`config.mk`:
```
export PLATFORM = ihp-sg13g2
export DESIGN_NAME = tile_accum_engine
export DESIGN_NICKNAME = d
export VERILOG_FILES = /design/src/rtl/tile_accum_pkg.sv /design/src/rtl/tile_accum_engine_tile_queue.sv /design/src/rtl/tile_accum_engine.sv
export SDC_FILE = /design/constraint.sdc
export NUM_CORES = 2
export LEC_CHECK = 0
export BUFFER_PORTS_ARGS = -buffer_cell sg13g2_buf_4
export CAP_MARGIN = 5
export CELL_PAD_IN_SITES_DETAIL_PLACEMENT = 1
export CELL_PAD_IN_SITES_GLOBAL_PLACEMENT = 2
export CORE_MARGIN = 35
export CORE_UTILIZATION = 23
export DETAILED_ROUTE_END_ITERATION = 10
export PLACE_DENSITY = 0.6
export SLEW_MARGIN = 20
export SYNTH_ARGS = -nofsm -noshare
export SYNTH_HDL_FRONTEND = slang
export SYNTH_SLANG_ARGS = --single-unit
export TNS_END_PERCENT = 100
```
`constraint.sdc`:
```
create_clock -name clk -period 5.1 [get_ports clk]
set_input_delay 1.02 -clock clk [delete_from_list [all_inputs] [get_ports clk]]
set_output_delay 1.02 -clock clk [all_outputs]
set_load 0.05 [all_outputs]
```
`src/rtl/tile_accum_pkg.sv`:
```
// Shared types and helpers for the tile accumulation engine.
package tile_accum_pkg;

    typedef enum logic [1:0] {
        IDLE  = 2'd0,
        LOAD  = 2'd1,
        ACCUM = 2'd2,
        DONE  = 2'd3
    } state_e;

    typedef enum logic {
        MODE_SUM = 1'b0,
        MODE_MAX = 1'b1
    } mode_e;

    // Width needed to hold a tile count from 0 up to max_tiles inclusive.
    function automatic int cnt_width(input int max_tiles);
        return $clog2(max_tiles + 32'sd1);
    endfunction

    localparam int DEF_MAX_INPUT_TILES = 4;
    localparam int DEF_CNT_W           = cnt_width(DEF_MAX_INPUT_TILES);

    // Signed add of two sign-extended operands, clamped to the range of an
    // acc_w-bit signed number. The caller truncates the result to acc_w bits.
    function automatic logic signed [63:0] sat_add(input logic signed [63:0] a,
                                                   input logic signed [63:0] b,
                                                   input int acc_w);
        logic signed [64:0] sum_s;
        logic signed [64:0] hi_s;
        logic signed [64:0] lo_s;
        logic signed [63:0] res_s;
        sum_s = 65'(a) + 65'(b);
        hi_s  = (65'sd1 <<< (acc_w - 32'sd1)) - 65'sd1;
        lo_s  = -hi_s - 65'sd1;
        if (sum_s > hi_s) begin
            res_s = hi_s[63:0];
        end else if (sum_s < lo_s) begin
            res_s = lo_s[63:0];
        end else begin
            res_s = sum_s[63:0];
        end
        return res_s;
    endfunction

endpackage

```
`src/rtl/tile_accum_engine_tile_queue.sv`:
```
// Tile FIFO: first-word-fall-through read, push ignored when full,
// pop ignored when empty, flush empties the queue and wins over push/pop.
module tile_queue
    import tile_accum_pkg::*;
#(
    parameter int DEPTH  = 4,
    parameter int DATA_W = 256,
    parameter int CNT_W  = cnt_width(DEPTH)
) (
    input  logic              clk,
    input  logic              reset,
    input  logic              push,
    input  logic              pop,
    input  logic              flush,
    input  logic [DATA_W-1:0] wdata,
    output logic [DATA_W-1:0] rdata,
    output logic              full,
    output logic              empty,
    output logic [CNT_W-1:0]  count
);

    localparam int PTR_W = (DEPTH > 1) ? $clog2(DEPTH) : 1;

    logic [DATA_W-1:0] mem_r [DEPTH];
    logic [PTR_W-1:0]  wr_ptr_r;
    logic [PTR_W-1:0]  rd_ptr_r;
    logic [CNT_W-1:0]  count_r;
    logic              push_ok_s;
    logic              pop_ok_s;

    assign full      = (count_r == CNT_W'(DEPTH));
    assign empty     = (count_r == '0);
    assign count     = count_r;
    assign rdata     = mem_r[rd_ptr_r];
    assign push_ok_s = push & ~full & ~flush;
    assign pop_ok_s  = pop & ~empty & ~flush;

    // Pointer and occupancy bookkeeping.
    always_ff @(posedge clk) begin
        if (reset || flush) begin
            wr_ptr_r <= '0;
            rd_ptr_r <= '0;
            count_r  <= '0;
        end else begin
            if (push_ok_s) begin
                wr_ptr_r <= wr_ptr_r + PTR_W'(1'b1);
            end
            if (pop_ok_s) begin
                rd_ptr_r <= rd_ptr_r + PTR_W'(1'b1);
            end
            case ({push_ok_s, pop_ok_s})
                2'b10:   count_r <= count_r + CNT_W'(1'b1);
                2'b01:   count_r <= count_r - CNT_W'(1'b1);
                default: count_r <= count_r;
            endcase
        end
    end

    // Tile storage; contents are only meaningful below the occupancy count.
    always_ff @(posedge clk) begin
        if (push_ok_s) begin
            mem_r[wr_ptr_r] <= wdata;
        end
    end

endmodule

```
`src/rtl/tile_accum_engine.sv`:
```
// Buffers activation tiles, then reduces them lane-wise by saturating sum
// or signed max and holds the result until the consumer acknowledges it.
module tile_accum_engine
    import tile_accum_pkg::*;
#(
    parameter int WIDTH           = 16,
    parameter int LANES           = 16,
    parameter int MAX_INPUT_TILES = 4,
    parameter int ACC_WIDTH       = 24,
    parameter int CNT_W           = cnt_width(MAX_INPUT_TILES)
) (
    input  logic                             clk,
    input  logic                             reset,
    input  logic                             act_load,
    input  logic [CNT_W-1:0]                 num_input_tiles,
    input  logic                             mode,
    input  logic [LANES-1:0][WIDTH-1:0]      activation_input,
    input  logic                             result_ack,
    output logic                             ready,
    output logic                             busy,
    output logic [LANES-1:0][ACC_WIDTH-1:0]  accum_output,
    output logic [CNT_W-1:0]                 tiles_used,
    output logic                             overflow,
    output logic                             count_mismatch
);

    state_e                         state_r;
    mode_e                          md_r;
    logic [CNT_W-1:0]               tgt_r;
    logic [CNT_W-1:0]               loaded_r;
    logic [CNT_W-1:0]               pops_r;
    logic [CNT_W-1:0]               tiles_used_r;
    logic [CNT_W-1:0]               limit_s;
    logic [CNT_W-1:0]               q_count_s;
    logic                           ready_r;
    logic                           busy_r;
    logic                           overflow_r;
    logic                           mismatch_r;
    logic                           accum_last_s;
    logic                           q_push_s;
    logic                           q_pop_s;
    logic                           q_flush_s;
    logic                           q_full_s;
    logic                           q_empty_s;
    logic [LANES-1:0][WIDTH-1:0]    q_rdata_s;
    logic [LANES-1:0][ACC_WIDTH-1:0] acc_r;
    logic [LANES-1:0][ACC_WIDTH-1:0] acc_nxt_s;

    tile_queue #(
        .DEPTH  (MAX_INPUT_TILES),
        .DATA_W (LANES * WIDTH),
        .CNT_W  (CNT_W)
    ) u_queue (
        .clk   (clk),
        .reset (reset),
        .push  (q_push_s),
        .pop   (q_pop_s),
        .flush (q_flush_s),
        .wdata (activation_input),
        .rdata (q_rdata_s),
        .full  (q_full_s),
        .empty (q_empty_s),
        .count (q_count_s)
    );

    // Pop limit is the smaller of the requested and the actually loaded count;
    // the final ACCUM cycle is the last pop, or the only cycle when nothing pops.
    always_comb begin
        if (tgt_r < loaded_r) begin
            limit_s = tgt_r;
        end else begin
            limit_s = loaded_r;
        end
        if (state_r == ACCUM) begin
            accum_last_s = (limit_s == '0) || ((pops_r + CNT_W'(1'b1)) == limit_s);
        end else begin
            accum_last_s = 1'b0;
        end
    end

    // Queue control derived from the current state.
    always_comb begin
        q_push_s  = 1'b0;
        q_pop_s   = 1'b0;
        q_flush_s = 1'b0;
        case (state_r)
            IDLE:  q_push_s = act_load;
            LOAD:  q_push_s = act_load & ~q_full_s;
            ACCUM: begin
                q_pop_s   = (pops_r < limit_s) & ~q_empty_s;
                q_flush_s = accum_last_s;
            end
            DONE:    q_flush_s = result_ack;
            default: q_flush_s = 1'b0;
        endcase
    end

    // Lane-wise reduction of the queue head into the accumulator.
    always_comb begin
        logic signed [ACC_WIDTH-1:0] word_v;
        logic signed [ACC_WIDTH-1:0] acc_v;
        word_v    = '0;
        acc_v     = '0;
        acc_nxt_s = acc_r;
        for (int i = 0; i < LANES; i++) begin
            word_v = ACC_WIDTH'($signed(q_rdata_s[i]));
            acc_v  = $signed(acc_r[i]);
            if (pops_r == '0) begin
                acc_nxt_s[i] = word_v;
            end else if (md_r == MODE_MAX) begin
                acc_nxt_s[i] = (word_v > acc_v) ? word_v : acc_v;
            end else begin
                acc_nxt_s[i] = ACC_WIDTH'(sat_add(64'(word_v), 64'(acc_v), ACC_WIDTH));
            end
        end
    end

    // Control FSM with registered outputs and sticky error flags.
    always_ff @(posedge clk) begin
        if (reset) begin
            state_r      <= IDLE;
            md_r         <= MODE_SUM;
            tgt_r        <= '0;
            loaded_r     <= '0;
            pops_r       <= '0;
            tiles_used_r <= '0;
            acc_r        <= '0;
            ready_r      <= 1'b0;
            busy_r       <= 1'b0;
            overflow_r   <= 1'b0;
            mismatch_r   <= 1'b0;
        end else begin
            case (state_r)
                IDLE: begin
                    if (act_load) begin
                        tgt_r      <= num_input_tiles;
                        md_r       <= mode_e'(mode);
                        overflow_r <= 1'b0;
                        mismatch_r <= 1'b0;
                        busy_r     <= 1'b1;
                        state_r    <= LOAD;
                    end
                end
                LOAD: begin
                    if (act_load) begin
                        if (q_full_s) begin
                            overflow_r <= 1'b1;
                        end
                    end else begin
                        loaded_r <= q_count_s;
                        pops_r   <= '0;
                        if (q_count_s != tgt_r) begin
                            mismatch_r <= 1'b1;
                        end
                        state_r <= ACCUM;
                    end
                end
                ACCUM: begin
                    if (q_pop_s) begin
                        acc_r  <= acc_nxt_s;
                        pops_r <= pops_r + CNT_W'(1'b1);
                    end
                    if (accum_last_s) begin
                        if (limit_s == '0) begin
                            acc_r <= '0;
                        end
                        tiles_used_r <= limit_s;
                        ready_r      <= 1'b1;
                        state_r      <= DONE;
                    end
                end
                DONE: begin
                    if (result_ack) begin
                        acc_r        <= '0;
                        tiles_used_r <= '0;
                        loaded_r     <= '0;
                        pops_r       <= '0;
                        ready_r      <= 1'b0;
                        busy_r       <= 1'b0;
                        state_r      <= IDLE;
                    end
                end
                default: begin
                    state_r <= IDLE;
                    ready_r <= 1'b0;
                    busy_r  <= 1'b0;
                end
            endcase
        end
    end

    assign ready          = ready_r;
    assign busy           = busy_r;
    assign accum_output   = acc_r;
    assign tiles_used     = tiles_used_r;
    assign overflow       = overflow_r;
    assign count_mismatch = mismatch_r;

endmodule

```
Word level (Yosys, flattened, before mapping)
Memory sizes are Yosys's and may differ from the RTL's. A register that Yosys moved wholly into a read port is not among the register bits.
Cells that the tools add are included.
{"block": "word_totals", "reg_bits": 410, "ram_bits": 1024, "in_bits": 264, "output_inout_bits": 391, "wordCells": 267, "memories": 1}
{"block": "op_classes", "n_addsub": 21, "magnitude_cmp": 50, "n_eq_ne": 16, "mux": 120, "bitwise_logic": 9, "reduce_logical": 21}
{"name": "u_queue.mem_r", "depth": 4, "word_bits": 256, "rd": 1, "rd_clocked_by_memory_dff": 1, "wr": 1, "line_no": "tile_accum_engine_tile_queue.sv:24", "rtl": "logic [DATA_W-1:0] mem_r [DEPTH];"}
{"operator": "2-to-1 mux 24 bit", "count": 80}
{"operator": "2-to-1 mux 384 bit", "count": 4}
{"operator": "one-hot mux 384 bit (2 select lines)", "count": 1}
{"operator": "adder 16 x 24 -> 25 bit", "count": 16}
{"operator": "> comparator 25 x 24 -> 1 bit, second input constant", "count": 16}
{"operator": "less-than comparator 25 x 24 -> 1 bit, second input constant", "count": 16}
{"operator": "> comparator 16 x 24 -> 1 bit", "count": 16}
{"operator": "2-to-1 mux 3 bit", "count": 6}
{"operator": "one-hot mux 3 bit (2 select lines)", "count": 3}
{"operator": "AND reduction 4 bit", "count": 4}
{"operator": "2-to-1 mux 1 bit", "count": 12}
{"operator": "2-to-1 mux 2 bit", "count": 6}
{"operator": "inequality test 2 bit, second input constant", "count": 6}
{"operator": "one-hot mux 1 bit (2 select lines)", "count": 6}
{"operator": "nonzero test 2 bit", "count": 5}
{"operator": "zero test 3 bit", "count": 3}
{"operator": "one-hot mux 3 bit (3 select lines)", "count": 1}
{"operator": "AND reduction 3 bit", "count": 3}
{"operator": "one-hot mux 2 bit (4 select lines)", "count": 1}
{"operator": "adder 3 x 1 -> 3 bit, second input constant", "count": 2}
{"operator": "bitwise AND 1 bit", "count": 6}
{"operator": "equality test 2 bit, second input constant", "count": 3}
{"operator": "less-than comparator 3 bit", "count": 2}
{"operator": "adder 2 x 1 -> 2 bit, second input constant", "count": 2}
{"operator": "11 further kinds", "count": 17}

Longest topological paths before layout
{"block": "depth", "ltp_word": 10, "mapped_depth": 27, "depth_no_buf": 14}

Cells and area by module
Synthesis repeated with hierarchy kept, for this count alone.
{"block": "hier_totals", "hier_cells": 11458, "hier_area_um2": 184443.2}
{"module": "tile_accum_engine", "instances": 1, "cells_per_inst": 8915, "area_per_inst_um2": 100906.4, "seq_area_each_um2": 19742.5}
{"module": "tile_queue", "instances": 1, "cells_per_inst": 2543, "area_per_inst_um2": 83536.8, "seq_area_each_um2": 50605.4}

Least setup slack after synthesis
No wires, ideal clock.
{"block": "synth_path", "path_type": "flip-flop to flip-flop", "from": "reg with a tool-made name", "to": "reg acc_r, in the netlist accum_output[70]", "setup_ps": 122, "arrival_time_ps": 2652, "t_required_ps": 4978, "setup_slack_ps": 2327, "stages_incl_launch_ff": 23, "n_path_buf": 8, "period_less_slack_ps": 2773, "path_cell_list": "dfrbpq_1 > buf_16 > buf_16 > mux4_1 > buf_8 > or2_1 > buf_4 > and3_2 > o21ai_1 > buf_8 > nand2_2 > a221oi_1 > buf_4 > a221oi_1 > or4_1 > a221oi_1 > buf_8 > buf_16 > nand4_1 > nor3_2 > nor3_1 > a221oi_1 > nor3_1"}
{"element": "end signal, assigned", "line_no": "tile_accum_engine.sv:160", "rtl": "acc_r <= acc_nxt_s;"}
{"element": "end, declared", "line_no": "tile_accum_engine.sv:46", "rtl": "logic [LANES-1:0][ACC_WIDTH-1:0] acc_r;"}

==> flow_metrics.tcl <==
set metrics [dict create \
    outcome "complete, but fails checks" \
    violations "max-fanout violations" \
    io_pins 655 \
    reg2reg_slack_ns 0.72 \
    gr-total-overflow 0 \
    vias 86100 \
    die_h_um 968 \
    dp.final_hpwl_um 549000 \
    cts.sinks 1436 \
    dp_slack_ns 0.622 \
    worst_slack_ns 0.722 \
    grt_max_degree 9 \
    ys_ff_latch 1436 \
    yosysTopAreaCellShare_pct 38.0 \
    crit_path_start_kind "register" \
    grt_pass1_vias 91600 \
    coreArea_um2 801000 \
    antenna_found_initial 82 \
    hold_buffers 0 \
    dr.pass1.iters 5 \
    hp-class "reg2reg" \
    die_w_um 968 \
    ys_top_cells_by_count "dfrbpq_1 (1436), o21ai_1 (1195), buf_1 (1139)" \
    layout-drive-gt1-share_pct 8.28 \
    cts_setup_buffers 0 \
    placed_cells 12900 \
    initial_core_util_pct 23.1 \
    min_to "ready" \
    rows 236 \
    endpoint_kind "register" \
    cts_tree "done" \
    grt_pass1_wl_um 893000 \
    clockBufferDepth 4 \
    dieArea_um2 936000 \
    place_congestion 0.494 \
    cts-resized-gates 0 \
    synth_most_common_cell "dfrbpq_1" \
    ir_drop_mv 3.69 \
    post_synth.cell_area_avg_um2 16.0 \
    synth_ff_type "dfrbpq_1" \
    final_core_util_pct 25.6 \
    drt_iter0_drc 4098 \
    drv_slew 0 \
    wl_um 664000 \
    cp_data_required_time_ns 5.44 \
    finalPower_mw 37.6 \
    hold_viol_final 0 \
    syn_area_um2 185000 \
    critPathArrivalTime_ns 4.72 \
    num_tap_cells 0 \
    setup-violations-final 0 \
    drv_cap 0 \
    htreeDepth 5 \
    synth_area_leaders "dfrbpq_1 (38%), mux2_1 (11%), o21ai_1 (5.8%)" \
    drv_fanout 2 \
    yosys_warnings 1 \
    final_cells 13100 \
    synth_top_area_cell "dfrbpq_1" \
    portBuffers 654 \
    rsz0062_at_grt "no" \
    p_leak_nw 37300 \
    avgRoutedWirePerCell_um 50.6 \
    tns_ns 0 \
    r2r-end "accum_output[324]" \
    clkTransAtPathRegs_ns 0.03 \
    numCtsBuffers 217 \
    drc 0 \
    fmax_mhz 228 \
    synthDistinctLibCells 42 \
    ant_nets 0 \
    vias_per_cell 6.56 \
    root_buffer "buf_16" \
    holdPathStages 2 \
    fin_crit_sh_pct 85.8 \
    fin_nets 13400 \
    grt_usage_pct 8.75 \
    rr_worst_depth 19 \
    synth_cells 11600 \
    fin_crit_ns 4.38 \
    ys_seq_area_share_pct 38.0 \
    clock_skew_ns 0.0241 \
    cp_max_fo 8 \
    clock_latency_ns 0.47 \
    p_per_area_nw_per_um2 183 \
    worstMarginPinSlew_ns 1.33 \
    min-delay-start "ready" \
    area_delta_synth_final_pct 10.6 \
    relSlewSlack_pct 46.8 \
    crit_type "reg2reg" \
]
-- area by class of cell --
cell class                      instances  area [um2]
Fill cell                           58000      596000
Clock inverter                          3        18.1
Timing Repair Buffer                 1689       17400
Clock buffer                          229       10400
Sequential cell                      1436       70300
Multi-Input combinational cell       7942       94300
Tie cell                             1436       10400
Inverter                              390        2150
Antenna cell                            8        43.5
-- through the flow --
step / cell area (um2) / hold WS [ns]
floorplan: 196000 / 0.282
global placement: 195000 / 0.294
detailed placement: 195000 / 0.301
CTS: 205000 / 0.310
global route: 205000 / 0.320
finish: 205000 / 0.304
-- cells by family (layout without fill, tap and decap cells) --
kind of cell | after synthesis | in the layout | share of synthesized area (%)
simple gates | 3360 | 3360 | 15.9
compound gates | 2729 | 2729 | 15.0
flops | 1436 | 1436 | 38.0
buf+inv | 2218 | 2311 | 11.2
mux | 1377 | 1377 | 16.2
other cells | 1 | 1444 | 0.00392
xor+xnor | 476 | 476 | 3.73
-- worst max-delay path, cell delays in order, from the launching register on --
cell and delay [ns]:
dfrbpq_1 0.20, buf_2 0.16, buf_4 0.16, buf_1 0.38, buf_1 0.45, mux4_1 0.36
buf_1 0.16, nand2_1 0.07, a221oi_1 0.09, nor2_1 0.18, a221oi_1 0.17, o21ai_1 0.25
nor3_1 0.09, nor3_1 0.46, and3_1 0.31, buf_1 0.25, buf_1 0.25, o21ai_1 0.11
a22oi_1 0.09, nor2_1 0.05
-- placed cells by master (no fill, tap or decap), drive strengths merged, types with 80 or more instances in the layout --
master / Yosys / layout
buf: 1828 / 1918
dfrbpq: 1436 / 1436
tiehi: 1 / 1436
o21ai: 1195 / 1195
mux2: 1126 / 1126
nor2: 817 / 817
nand2: 715 / 715
a21oi: 661 / 661
xnor2: 396 / 396
inv: 390 / 393
a22oi: 341 / 341
nor3: 298 / 298
nand2b: 282 / 282
a221oi: 269 / 269
nand3: 263 / 263
a21o: 263 / 263
mux4: 251 / 251
and2: 205 / 205
or2: 189 / 189
nor2b: 165 / 165
nand4: 123 / 123
nor4: 99 / 99
xor2: 80 / 80
-- worst max path at each step --
| stage | from | end | slack, ns | cells past startpoint |
|---|---|---|---|---|
| after global placement | register | accum_output[314] | 0.61 | 19 |
| after CTS | register | accum_output[324] | 0.63 | 19 |
| final | register | accum_output[324] | 0.72 | 19 |
| after detailed placement | register | accum_output[324] | 0.62 | 19 |
| after floorplan | register | accum_output[70] | 2.33 | 22 |
| after global routing | register | accum_output[324] | 0.30 | 19 |
-- routing by layer --
layer | global-route usage (%) | routed length [um] | up-vias
Metal1 | - | - | 43000
Metal2 | 17.7 | 298000 | 41600
Metal3 | 17.0 | 351000 | 1322
Metal4 | 0.111 | 10500 | 178
Metal5 | 0.144 | 3770 | -
-- power breakdown --
part | switching [mW] | internal (mW) | total, mW
Clock | 3.96 | 6.53 | 10.5
Combinational | 3.77 | 3.20 | 6.97
Sequential | 1.02 | 19.1 | 20.1
Total | 8.74 | 28.8 | 37.6
-- state kept, by name, summed over array words and instances, names as in the netlist, named ones only --
| name | cells |
|---|---|
| state_r | 2 |
| count_mismatch | 1 |
| loaded_r | 3 |
| busy | 1 |
| accum_output | 384 |
| tgt_r | 3 |
| md_r | 1 |
| u_queue.wr_ptr_r | 2 |
| tiles_used | 3 |
| u_queue.rd_ptr_r | 2 |
| overflow | 1 |
| u_queue.mem_r | 1024 |
| ready | 1 |
| u_queue.count | 3 |
| pops_r | 3 |
(Power assumes the default switching activity.)
